`config.mk`:
```
export PLATFORM = ihp-sg13g2
export DESIGN_NAME = cla_slice_sequencer_flat
export DESIGN_NICKNAME = d
export VERILOG_FILES = /design/src/rtl/cla_slice_sequencer_if.sv /design/src/rtl/cla_slice_sequencer.sv /design/src/flat_wrapper.sv
export SDC_FILE = /design/constraint.sdc
export NUM_CORES = 1
export LEC_CHECK = 0
export BUFFER_PORTS_ARGS = -buffer_cell sg13g2_buf_2
export CORE_MARGIN = 22
export CORE_UTILIZATION = 30
export DETAILED_ROUTE_END_ITERATION = 8
export SYNTH_ARGS = -nofsm -noshare
export SYNTH_HDL_FRONTEND = slang
export SYNTH_SLANG_ARGS = --single-unit
```
`constraint.sdc`:
```
create_clock -name clk -period 1.5 [get_ports clk]
set_input_delay 0.15 -clock clk [delete_from_list [all_inputs] [get_ports clk]]
set_output_delay 0.15 -clock clk [all_outputs]
set_load 0.005 [all_outputs]
```
`src/rtl/cla_slice_sequencer_if.sv`:
```
// Operand/result handshake bundle for cla_slice_sequencer.
// Optional macro CLA_SLICE_SIGNED_OVF_EN adds the out_ovf result flag.
interface cla_slice_sequencer_if #(
  parameter int NUM_SLICES = 4,
  parameter int SLICE_W    = 9
);
  localparam int W = SLICE_W * NUM_SLICES;

  logic         in_valid;
  logic         in_ready;
  logic [W-1:0] in_a;
  logic [W-1:0] in_b;
  logic         in_cin;
  logic         out_valid;
  logic         out_ready;
  logic [W-1:0] out_sum;
  logic         out_cout;
`ifdef CLA_SLICE_SIGNED_OVF_EN
  logic         out_ovf;

  modport master (
    output in_valid, in_a, in_b, in_cin, out_ready,
    input  in_ready, out_valid, out_sum, out_cout, out_ovf
  );
  modport slave (
    input  in_valid, in_a, in_b, in_cin, out_ready,
    output in_ready, out_valid, out_sum, out_cout, out_ovf
  );
`else
  modport master (
    output in_valid, in_a, in_b, in_cin, out_ready,
    input  in_ready, out_valid, out_sum, out_cout
  );
  modport slave (
    input  in_valid, in_a, in_b, in_cin, out_ready,
    output in_ready, out_valid, out_sum, out_cout
  );
`endif
endinterface

```
`src/rtl/cla_slice_sequencer.sv`:
```
// Multi-precision adder: streams wide operands through one 9-bit cla_adder, LSB slice first.
// Optional macro CLA_SLICE_SIGNED_OVF_EN adds a two's-complement overflow flag (out_ovf).

module cla_adder (
  input  logic [8:0] a,
  input  logic [8:0] b,
  input  logic       cin,
  output logic [8:0] s,
  output logic       cout
);
  logic [8:0] g;
  logic [8:0] p;
  logic [9:0] c;

  // Flattened lookahead: carry n = OR of each lower generate propagated up, plus propagated cin.
  function automatic logic carry_into(input logic [8:0] gv, input logic [8:0] pv,
                                      input logic ci, input int n);
    logic acc;
    logic prop;
    acc  = 1'b0;
    prop = 1'b1;
    for (int j = n - 1; j >= 0; j--) begin
      acc  = acc | (prop & gv[j]);
      prop = prop & pv[j];
    end
    return acc | (prop & ci);
  endfunction

  genvar gi;
  generate
    for (gi = 0; gi < 9; gi++) begin : g_bit
      assign g[gi] = a[gi] & b[gi];
      assign p[gi] = a[gi] ^ b[gi];
      assign s[gi] = p[gi] ^ c[gi];
    end
    for (gi = 0; gi < 10; gi++) begin : g_carry
      assign c[gi] = carry_into(g, p, cin, gi);
    end
  endgenerate

  assign cout = c[9];
endmodule

module cla_slice_sequencer #(
  parameter int NUM_SLICES = 4,
  parameter int SLICE_W    = 9
) (
  input logic                    clk,
  input logic                    rst,
  cla_slice_sequencer_if.slave   bus
);
  localparam int W     = SLICE_W * NUM_SLICES;
  localparam int IDX_W = $clog2(NUM_SLICES);
  localparam logic [IDX_W-1:0] LAST_IDX = IDX_W'(NUM_SLICES - 1);

  localparam logic [1:0] IDLE = 2'd0;
  localparam logic [1:0] ADD  = 2'd1;
  localparam logic [1:0] DONE = 2'd2;

  generate
    if (SLICE_W != 9) begin : g_bad_slice_w
      $error("cla_slice_sequencer: SLICE_W must be 9 to match cla_adder");
    end
    if (NUM_SLICES < 2 || NUM_SLICES > 16) begin : g_bad_num_slices
      $error("cla_slice_sequencer: NUM_SLICES must be within 2..16");
    end
  endgenerate

  logic [1:0]         state_reg;
  logic [IDX_W-1:0]   idx_reg;
  logic [W-1:0]       a_reg;
  logic [W-1:0]       b_reg;
  logic [W-1:0]       sum_reg;
  logic               carry_reg;
  logic               cout_reg;

  logic [SLICE_W-1:0] a_slice [NUM_SLICES];
  logic [SLICE_W-1:0] b_slice [NUM_SLICES];
  logic [SLICE_W-1:0] cur_a;
  logic [SLICE_W-1:0] cur_b;
  logic [SLICE_W-1:0] slice_s;
  logic               slice_cout;
  logic               accept;

  genvar gi;
  generate
    for (gi = 0; gi < NUM_SLICES; gi++) begin : g_slice
      assign a_slice[gi] = a_reg[gi*SLICE_W +: SLICE_W];
      assign b_slice[gi] = b_reg[gi*SLICE_W +: SLICE_W];
    end
  endgenerate

  assign cur_a = a_slice[idx_reg];
  assign cur_b = b_slice[idx_reg];

  cla_adder u_cla_adder (
    .a    (cur_a),
    .b    (cur_b),
    .cin  (carry_reg),
    .s    (slice_s),
    .cout (slice_cout)
  );

  assign accept = (state_reg == IDLE) && bus.in_valid;

  always_ff @(posedge clk) begin
    if (rst) begin
      state_reg <= IDLE;
      idx_reg   <= '0;
      a_reg     <= '0;
      b_reg     <= '0;
      sum_reg   <= '0;
      carry_reg <= 1'b0;
      cout_reg  <= 1'b0;
    end else begin
      case (state_reg)
        IDLE: begin
          if (accept) begin
            a_reg     <= bus.in_a;
            b_reg     <= bus.in_b;
            carry_reg <= bus.in_cin;
            idx_reg   <= '0;
            state_reg <= ADD;
          end
        end
        ADD: begin
          sum_reg[idx_reg*SLICE_W +: SLICE_W] <= slice_s;
          carry_reg <= slice_cout;
          if (idx_reg == LAST_IDX) begin
            cout_reg  <= slice_cout;
            state_reg <= DONE;
          end else begin
            idx_reg <= idx_reg + 1'b1;
          end
        end
        DONE: begin
          if (bus.out_ready) begin
            state_reg <= IDLE;
          end
        end
        default: state_reg <= IDLE;
      endcase
    end
  end

`ifdef CLA_SLICE_SIGNED_OVF_EN
  logic ovf_reg;
  logic msb_carry_in;

  // Carry into the top bit falls out of its sum: c = a ^ b ^ s.
  assign msb_carry_in = a_reg[W-1] ^ b_reg[W-1] ^ slice_s[SLICE_W-1];

  always_ff @(posedge clk) begin
    if (rst) begin
      ovf_reg <= 1'b0;
    end else if (state_reg == ADD && idx_reg == LAST_IDX) begin
      ovf_reg <= msb_carry_in ^ slice_cout;
    end
  end

  assign bus.out_ovf = ovf_reg;
`endif

  assign bus.in_ready  = (state_reg == IDLE);
  assign bus.out_valid = (state_reg == DONE);
  assign bus.out_sum   = sum_reg;
  assign bus.out_cout  = cout_reg;
endmodule

```
`src/flat_wrapper.sv`:
```
// flat-port wrapper written by rule: the top's interface ports become plain ports
module cla_slice_sequencer_flat 
#(
  parameter int NUM_SLICES = 4,
  parameter int SLICE_W    = 9
)
  (clk, rst, bus_in_valid, bus_in_a, bus_in_b, bus_in_cin, bus_out_ready, bus_in_ready, bus_out_valid, bus_out_sum, bus_out_cout);
  cla_slice_sequencer_if #(.NUM_SLICES(NUM_SLICES), .SLICE_W(SLICE_W)) bus_i ();
  input logic clk;
  input logic rst;
  input wire logic [$bits(bus_i.in_valid)-1:0] bus_in_valid;
  input wire logic [$bits(bus_i.in_a)-1:0] bus_in_a;
  input wire logic [$bits(bus_i.in_b)-1:0] bus_in_b;
  input wire logic [$bits(bus_i.in_cin)-1:0] bus_in_cin;
  input wire logic [$bits(bus_i.out_ready)-1:0] bus_out_ready;
  output wire logic [$bits(bus_i.in_ready)-1:0] bus_in_ready;
  output wire logic [$bits(bus_i.out_valid)-1:0] bus_out_valid;
  output wire logic [$bits(bus_i.out_sum)-1:0] bus_out_sum;
  output wire logic [$bits(bus_i.out_cout)-1:0] bus_out_cout;
  assign bus_i.in_valid = bus_in_valid;
  assign bus_i.in_a = bus_in_a;
  assign bus_i.in_b = bus_in_b;
  assign bus_i.in_cin = bus_in_cin;
  assign bus_i.out_ready = bus_out_ready;
  assign bus_in_ready = bus_i.in_ready;
  assign bus_out_valid = bus_i.out_valid;
  assign bus_out_sum = bus_i.out_sum;
  assign bus_out_cout = bus_i.out_cout;
  cla_slice_sequencer #(.NUM_SLICES(NUM_SLICES), .SLICE_W(SLICE_W)) u_core (.clk(clk), .rst(rst), .bus(bus_i));
endmodule
```
==> results of run 1 <==
## power by group
part           total, mW  internal [mW]  switching (mW)
Sequential          4.35           4.30          0.0557
Combinational      0.929          0.475           0.454
Clock               4.44           3.18            1.26
## worst paths after layout
kind,start,end,slack (ns),cells after the start
hold / removal,bus_in_a[8],u_core.a_reg[8]$_SDFFE_PP0P_,0.03,3
setup / recovery,u_core.idx_reg[0]$_SDFFE_PP0P_,u_core.bus.out_sum[8]$_SDFFE_PP0P_,-0.23,10
setup reg to reg,u_core.idx_reg[0]$_SDFFE_PP0P_,u_core.bus.out_sum[8]$_SDFFE_PP0P_,-0.23,10
hold reg to reg,u_core.bus.out_sum[34]$_SDFFE_PP0P_,u_core.bus.out_sum[34]$_SDFFE_PP0P_,0.29,2
## Yosys cell counts (all sizes together) (2+ instances only)
cell type,number
nor2,32
nand2b,8
buf,53
a22oi,4
a221oi,3
xnor2,12
nand3,23
dfrbpq,114
a21o,8
nor2b,9
inv,6
a21oi,114
xor2,4
and2,5
mux4,18
nor4,4
nand4,5
o21ai,14
nor3,22
mux2,3
and3,2
nand2,187
or2,3
## cells by family (layout without fill, tap and decap cells)
group,after synthesis,after routing,synth area share (%)
muxes,21,21,6.84
AOI/OAI and AO/OA,143,143,12.5
DFF,114,114,51.6
buffers and inverters,59,412,4.95
other,1,114,0.0671
and+or+nand+nor,301,301,21.9
xor gates and xnor gates,16,16,2.15
## cell type report
type | instances | share of cell area (%)
clock buffer | 49 | 9.04
clock inverter | 14 | 0.458
inverter | 6 | 0.196
multi-input combinational | 481 | 29.5
sequential | 114 | 33.6
tie | 114 | 4.97
timing repair buffer | 343 | 22.3
## through the flow
step	cells	TNS (ns)	util, %	area, sq um
after global routing	1121	-6.82	46.4	16600
after floorplan	768	-0.602	-	11600
after detailed placement	972	-3.39	37.6	13500
after global placement	971	-2.46	37.6	13500
final	1121	-3.63	46.4	16600
after CTS	1118	-3.18	45.9	16400
## worst max-delay path, stage by stage, from the launching register on
cell      delay (ns)
dfrbpq_2        0.21
buf_8           0.10
mux4_1          0.25
o21ai_1         0.12
nand3_1         0.18
a21o_1          0.17
a221oi_1        0.18
buf_4           0.16
buf_8           0.08
a21o_1          0.10
nand3_1         0.07
## what timing repair did
item	CTS	global route
endpoints found under the setup margin	30	39
pin swaps	17	20
endpoints found under the hold margin	72	0
hold buffers	72	0
setup buffers	13	7
gates resized for setup	27	33
## metal layers
metal | track usage, % | vias to the layer above | share of wire (%)
Metal5 | 0 | - | 0
Metal4 | 0.369 | 0 | 2.9
Metal3 | 11.0 | 111 | 44
Metal2 | 16.7 | 2681 | 54
Metal1 | - | 3153 | -
==> impl_metrics.ini, run 1 <==
[placement]
portBuffers = 115
dp_hpwl_microns = 21000
globalplace.congestion = 0.527
dp_slack_ns = -0.234

[routing]
first_pass_iters = 4
metal2Wirelength_microns = 15100
vias = 5945
wl_metal4_microns = 825
wl_per_cell_microns = 25.2
drc = 0
drt_wl_total_microns = 28300
wl_metal3_microns = 12300
ant_nets = 0
drt_iter0_drc = 262
via_per_inst = 5.30

[critical_path]
crit_type = reg -> reg
required_ns = 1.74
path_max_fanout = 7
arrival_ns = 1.97
worst_setup_path_start_kind = flip-flop
crit_path_end_kind = flip-flop

[synth]
syn_area_per_cell_sq_um = 16.5
yosysTopAreaCellShare_pct = 51.6
ys_seq_area_share_pct = 51.6
ys_ff_latch = 114
syn_area_sq_um = 10800
syn_inst = 655
ys_warn_count = 1
ys_top_cells_by_area = dfrbpq_1 (52%), nand2_1 (13%), a21oi_1 (9.5%)
ys_types = 31
synthFlopType = dfrbpq_1
synth_largest_area_cell = dfrbpq_1

[grt]
grtUsageTotal_pct = 6.86
grt_pass1_wl_microns = 42500
grt_pass1_vias = 6247
antenna_found_initial = 0
grt.overflow.total = 0
grt_max_degree = 17

[flow_run]
cap_violations = 0

[worst_hold_path]
hold_path.class = in -> reg

[floorplanning]
rows = 50
dieWidth_microns = 234
io_pins = 116
die-area_sq_um = 54700
die_h_microns = 234
tap_cells = 0
fp.coreArea_sq_um = 35800
start_util_pct = 30.2

[power]
ir_drop_mv = 15.5
powerDensity_nw_per_um2 = 585
finalPower_mw = 9.72
power_leakage_nw = 1320

[timing]
tightest_slew_ns = 0.270
rsz0062_at_grt = true
max_slew_margin_pct = 89.2
setup_viol_count_final = 26
fmax_ghz = 0.577
fin_skew_ns = 0.00561
worst_slack_ns = -0.233
timing.final.crit_share_pct = 116
period_minus_slack_ns = 1.73
maxSlewViolCount = 0
drv_fanout = 1
whs_ns = 0.0346
finalHoldViolCount = 0

[clocking]
worstSkewPairLatency_ns = 0.37
cts_buffers = 49
cts.sinks = 114
cts_tree = done
htreeDepth = 5
path_clk_slew_ns = 0.02
cts-root-buf = buf_8
clockBufferDepth = 3

[final_layout]
final_nets = 1186
fillers = 2109
synthToLayoutAreaGrowth_pct = 53.7
drive_above_1_share_pct = 22.2
final_cell_mix = nand2_1 (183), buf_2 (134), tiehi (114)
regArea_sq_um = 5590
layout_commonest_cell = nand2_1
antennaDiodeCount = 0
multi_input_area_sq_um = 4900

[outcome]
status = finished, violations left
violations = fanout limit, setup timing
Power figures use the tool's default switching activity.
==> inputs of run 2 (changes only) <==
--- a/config.mk
+++ b/config.mk
@@ -8,6 +8,7 @@
 export BUFFER_PORTS_ARGS = -buffer_cell sg13g2_buf_2
 export CORE_MARGIN = 22
 export CORE_UTILIZATION = 30
+export CTS_BUF_LIST = sg13g2_buf_16
 export DETAILED_ROUTE_END_ITERATION = 8
 export SYNTH_ARGS = -nofsm -noshare
 export SYNTH_HDL_FRONTEND = slang
==> run 2 against run 1 <==
Compared with the run above:
- final area decreased by 2.4%
- the run still ends with fanout limit, setup timing unresolved
- sequential power about the same
- critical path depth increased by 3
- final cell count decreased by 6.2%
- clock-buffer cell count unchanged
==> impl_metrics.ini, run 2 (synthesis gave the netlist of run 1 again) <==
[outcome]
status = finished, violations left
violations = fanout limit, setup timing

[final_layout]
design_area_sq_um = 16200
antennaDiodeCount = 0
synthToLayoutAreaGrowth_pct = 50.0
drive_above_1_share_pct = 24.0
fillers = 2149
multi_input_area_sq_um = 4900
layout_commonest_cell = nand2_1
layout.cells.non_filler = 1052
regArea_sq_um = 5590
final_cell_mix = nand2_1 (183), buf_2 (135), buf_1 (114), tiehi (114), dfrbpq_1 (113)
final_nets = 1117

[placement]
globalplace.congestion = 0.527
dp_hpwl_microns = 21000
portBuffers = 115
placed_cells = 972
dpl-instance-area_sq_um = 13500

[timing]
drv_fanout = 1
rsz0062_at_grt = true
period_minus_slack_ns = 1.72
worst_slack_ns = -0.222
setup_viol_count_final = 27
tightest_slew_ns = 0.253
max_slew_margin_pct = 89.9
finalHoldViolCount = 0
maxSlewViolCount = 0
timing.final.crit_share_pct = 115
fin_skew_ns = 0.00950
fmax_ghz = 0.581
whs_ns = 0.0395

[clocking]
htreeDepth = 5
path_clk_slew_ns = 0.02
clockBufferDepth = 3
worstSkewPairLatency_ns = 0.29
cts_tree = done
cts-root-buf = buf_16
cts_buffers = 49
cts.sinks = 114

[power]
powerDensity_nw_per_um2 = 706
ir_drop_mv = 20.2
power_leakage_nw = 1340

[critical_path]
crit_path_end_kind = flip-flop
path_max_fanout = 6
crit_type = reg -> reg
arrival_ns = 1.89
worst_setup_path_start_kind = flip-flop
required_ns = 1.67

[routing]
vias = 5704
drt_iter0_drc = 241
ant_nets = 0
drt_wl_total_microns = 27400
wl_metal4_microns = 1070
first_pass_iters = 4
wl_metal3_microns = 12200
drc = 0
metal2Wirelength_microns = 14100
wl_per_cell_microns = 26.0
via_per_inst = 5.42

[flow_run]
cap_violations = 0

[grt]
grt_pass1_wl_microns = 40700
grt_pass1_vias = 5919
grt.overflow.total = 0
grt_max_degree = 17
grtUsageTotal_pct = 6.60
antenna_found_initial = 0

[floorplanning]
tap_cells = 0
io_pins = 116
fp.coreArea_sq_um = 35800
die_h_microns = 234
rows = 50
die-area_sq_um = 54700
dieWidth_microns = 234
start_util_pct = 30.2

[worst_hold_path]
hold_path.class = in -> reg
-- run 2: cell count changes in the layout (fill, tap and decap cells not counted), sizes merged --
cell         change
dlygate4sd3     -72
buf              +3
-- run 2: cell type report --
cell class	count	share of cell area (%)
timing repair buffer	274	16.0
clock buffer	49	13.7
inverter	6	0.201
clock inverter	14	0.469
multi-input combinational	481	30.2
tie	114	5.09
sequential	114	34.4
-- run 2: worst max-delay path: stages (launching register included) --
cell	delay [ns]
dfrbpq_2	0.20
buf_1	0.09
buf_8	0.09
mux4_1	0.30
buf_2	0.12
and2_2	0.11
nor3_2	0.10
nor3_2	0.06
a221oi_1	0.11
buf_4	0.16
buf_1	0.08
buf_1	0.07
nand3_1	0.07
nand3_1	0.05
-- run 2: final timing paths --
| kind | depth (start not counted) | start | slack, ns | endpoint |
|---|---|---|---|---|
| worst max-delay path | 13 | u_core.idx_reg[0]$_SDFFE_PP0P_ | -0.22 | u_core.bus.out_sum[35]$_SDFFE_PP0P_ |
| worst max register to register | 13 | u_core.idx_reg[0]$_SDFFE_PP0P_ | -0.22 | u_core.bus.out_sum[35]$_SDFFE_PP0P_ |
| worst min-delay path | 3 | bus_in_b[10] | 0.04 | u_core.b_reg[10]$_SDFFE_PP0P_ |
| worst min register to register | 2 | u_core.bus.out_sum[34]$_SDFFE_PP0P_ | 0.29 | u_core.bus.out_sum[34]$_SDFFE_PP0P_ |
-- run 2: layer usage --
layer   GRT usage, %  share of wire [%]  vias up
Metal4         0.177                3.9        2
Metal2          16.0                 52     2586
Metal5             0              0.062        -
Metal3          10.8                 44      108
Metal1             -                  -     3008
-- run 2: what timing repair did --
| item | 4_1_cts | 5_1_grt |
|---|---|---|
| gates resized for setup | 25 | 41 |
| pin swaps | 15 | 30 |
| endpoints found under the setup margin | 30 | 39 |
| hold buffers | 0 | 0 |
| setup buffers | 13 | 12 |
-- run 2: where the power goes --
group,internal (mW),switching (mW)
combinational,0.383,0.438
clock,4.75,1.54
sequential,4.30,0.0566
-- run 2: stage by stage --
| stage | power, mW | utilization [%] | setup slack [ns] | setup TNS, ns |
|---|---|---|---|---|
| 3_5_place_dp | 5.14 | 37.6 | -0.234 | -3.39 |
| 6_report | 11.5 | 45.3 | -0.222 | -3.65 |
| 2_1_floorplan | 4.79 | - | -0.0976 | -0.602 |
| 3_3_place_gp | 5.12 | 37.6 | -0.204 | -2.46 |
| 5_1_grt | 11.8 | 45.3 | -0.334 | -6.60 |
| 4_1_cts | 11.5 | 44.6 | -0.225 | -3.17 |
==> inputs of run 3 (changes only) <==
==> constraint.sdc (replaced) <==
create_clock -name clk -period 1.5 [get_ports clk]
set_input_delay 0.3 -clock clk [delete_from_list [all_inputs] [get_ports clk]]
set_output_delay 0.3 -clock clk [all_outputs]
set_load 0.005 [all_outputs]
==> run 3 against run 2 <==
Compared with the run above:
- the flow still finishes with violations (fanout limit, setup timing)
- sequential power about the same
- utilization down 0.77 points
- critical path depth down 4
- register-to-register slack worse by 0.03 ns
- sequential share of layout area up 0.59 points
- via count down 2.3%
- final area down 1.7%
- clock-buffer cell count unchanged
- fmax down 1.6%
- clock power about the same
- first-iteration DRC count up 12%
- highest routed layer is now Metal4
==> impl_metrics.ini, run 3 (synthesis gave the netlist of run 1 again) <==
[floorplanning]
die_h_microns = 234
tap_cells = 0
fp.coreArea_sq_um = 35800
io_pins = 116
start_util_pct = 30.2
die-area_sq_um = 54700
rows = 50
dieWidth_microns = 234

[flow_run]
cap_violations = 0

[grt]
grtUsageTotal_pct = 6.46
grt_max_degree = 17
antenna_found_initial = 0
grt.overflow.total = 0
grt_pass1_vias = 5782
grt_pass1_wl_microns = 39600

[routing]
drt_wl_total_microns = 26400
drc = 0
vias = 5574
ant_nets = 0
first_pass_iters = 4
drt_iter0_drc = 270
via_per_inst = 5.30
wl_per_cell_microns = 25.1

[power]
power.switching_mw = 2.02
seq_power_share_pct = 38.1
powerDensity_nw_per_um2 = 716
combPwrFrac_pct = 6.8
ir_drop_mv = 11.7
finalPower_mw = 11.4
p_sw_share_pct = 17.7
clkPwrFrac_pct = 55.1
power_leakage_nw = 1350
p_int_mw = 9.41

[clocking]
cts_buffers = 49
clockBufferDepth = 3
ctsHoldBuffers = 0
cts.sinks = 114
htreeDepth = 5
cts_tree = done
cts-root-buf = buf_16
worstSkewPairLatency_ns = 0.29
path_clk_slew_ns = 0.02

[critical_path]
arrival_ns = 1.91
timing.rr.start = u_core.idx_reg[0]$_SDFFE_PP0P_
cp-endpoint = u_core.bus.out_sum[25]$_SDFFE_PP0P_
worst_setup_path_start_kind = flip-flop
path_max_fanout = 7
crit_path_end_kind = flip-flop
crit_path_start = u_core.idx_reg[0]$_SDFFE_PP0P_
reg2reg_depth = 9
r2r_setup_slack_ns = -0.25
required_ns = 1.66
r2r-end = u_core.bus.out_sum[25]$_SDFFE_PP0P_
crit_type = reg -> reg

[timing]
setup_viol_count_final = 34
rsz0062_at_grt = true
finalSetupTns_ns = -4.77
period_minus_slack_ns = 1.75
fmax_ghz = 0.571
worst_slack_ns = -0.250
max_slew_margin_pct = 88.0
finalHoldViolCount = 0
timing.final.crit_share_pct = 117
whs_ns = 0.183
fin_skew_ns = 0.0103
drv_fanout = 1
maxSlewViolCount = 0
tightest_slew_ns = 0.302

[placement]
placed_cells = 979
dp_hpwl_microns = 20900
portBuffers = 115
dp_slack_ns = -0.233
dpl-instance-area_sq_um = 13500
globalplace.congestion = 0.534

[final_layout]
antennaDiodeCount = 0
fillers = 2167
layout_commonest_cell = nand2_1
drive_above_1_share_pct = 20.2
final_cell_mix = nand2_1 (185), buf_2 (133), buf_1 (125)
design_area_sq_um = 16000
utilization_pct = 44.5
synthToLayoutAreaGrowth_pct = 47.5
final_nets = 1117
layout.cells.non_filler = 1052

[outcome]
status = finished, violations left
violations = fanout limit, setup timing

[worst_hold_path]
hold_path.class = in -> reg
-- run 3: changes by cell type in the layout (fill, tap and decap cells not counted), moves of 5 or more --
cell,previous run,this run
a21oi_1,103,110
a21oi_2,11,4
buf_1,114,125
buf_4,8,3
nor2_1,21,30
nor2_2,11,2
nor3_1,8,18
nor3_2,14,4
-- run 3: how the worst min path moves through the flow --
| stage | start | end | slack [ns] | depth (start not counted) |
|---|---|---|---|---|
| 2_1_floorplan | u_core.a_reg[10]$_SDFFE_PP0P_ | u_core.a_reg[10]$_SDFFE_PP0P_ | 0.28 | 2 |
| 3_3_place_gp | u_core.a_reg[24]$_SDFFE_PP0P_ | u_core.a_reg[24]$_SDFFE_PP0P_ | 0.29 | 2 |
| 3_5_place_dp | u_core.bus.out_sum[6]$_SDFFE_PP0P_ | u_core.bus.out_sum[6]$_SDFFE_PP0P_ | 0.29 | 2 |
| 4_1_cts | bus_in_a[6] | u_core.a_reg[6]$_SDFFE_PP0P_ | 0.16 | 3 |
| 5_1_grt | bus_in_a[6] | u_core.a_reg[6]$_SDFFE_PP0P_ | 0.13 | 3 |
| 6_report | bus_in_a[6] | u_core.a_reg[6]$_SDFFE_PP0P_ | 0.18 | 3 |
-- run 3: metal layers --
| metal | vias up | global-route usage [%] | routed length [microns] |
|---|---|---|---|
| Metal1 | 3016 | - | - |
| Metal2 | 2439 | 15.8 | 13600 |
| Metal3 | 119 | 10.5 | 11900 |
| Metal4 | 0 | 0.136 | 887 |
| Metal5 | - | 0 | 0 |
-- run 3: area by class of cell --
class | instances | area [sq um] | share of cell area [%]
Clock buffer | 49 | 2220 | 13.9
Tie cell | 114 | 827 | 5.18
Timing Repair Buffer | 274 | 2460 | 15.4
Sequential cell | 114 | 5590 | 35.0
Clock inverter | 14 | 76.2 | 0.477
Inverter | 6 | 32.7 | 0.205
Multi-Input combinational cell | 481 | 4750 | 29.8
-- run 3: power by group through the flow --
| stage | clock network (mW) | registers (mW) | logic, mW |
|---|---|---|---|
| 2_1_floorplan | 0 | 4.36 | 0.432 |
| 3_3_place_gp | 0 | 4.38 | 0.736 |
| 3_5_place_dp | 0 | 4.38 | 0.747 |
| 4_1_cts | 6.34 | 4.36 | 0.770 |
| 5_1_grt | 6.51 | 4.37 | 0.865 |
| 6_report | 6.30 | 4.36 | 0.783 |
-- run 3: worst max-delay path: stages, from the launching register on --
cell and delay (ns):
dfrbpq_2 0.21, buf_4 0.12, mux4_1 0.23, o21ai_1 0.12
nand3_1 0.18, a21o_1 0.16, a221oi_1 0.18, buf_4 0.17
xnor2_1 0.15, a21oi_1 0.09
-- run 3: what timing repair did --
item                                    CTS  global route
setup buffers                             8             3
pin swaps                                 9             6
hold endpoints to repair                  0             0
endpoints found under the setup margin   26            35
resized for setup                        16             7
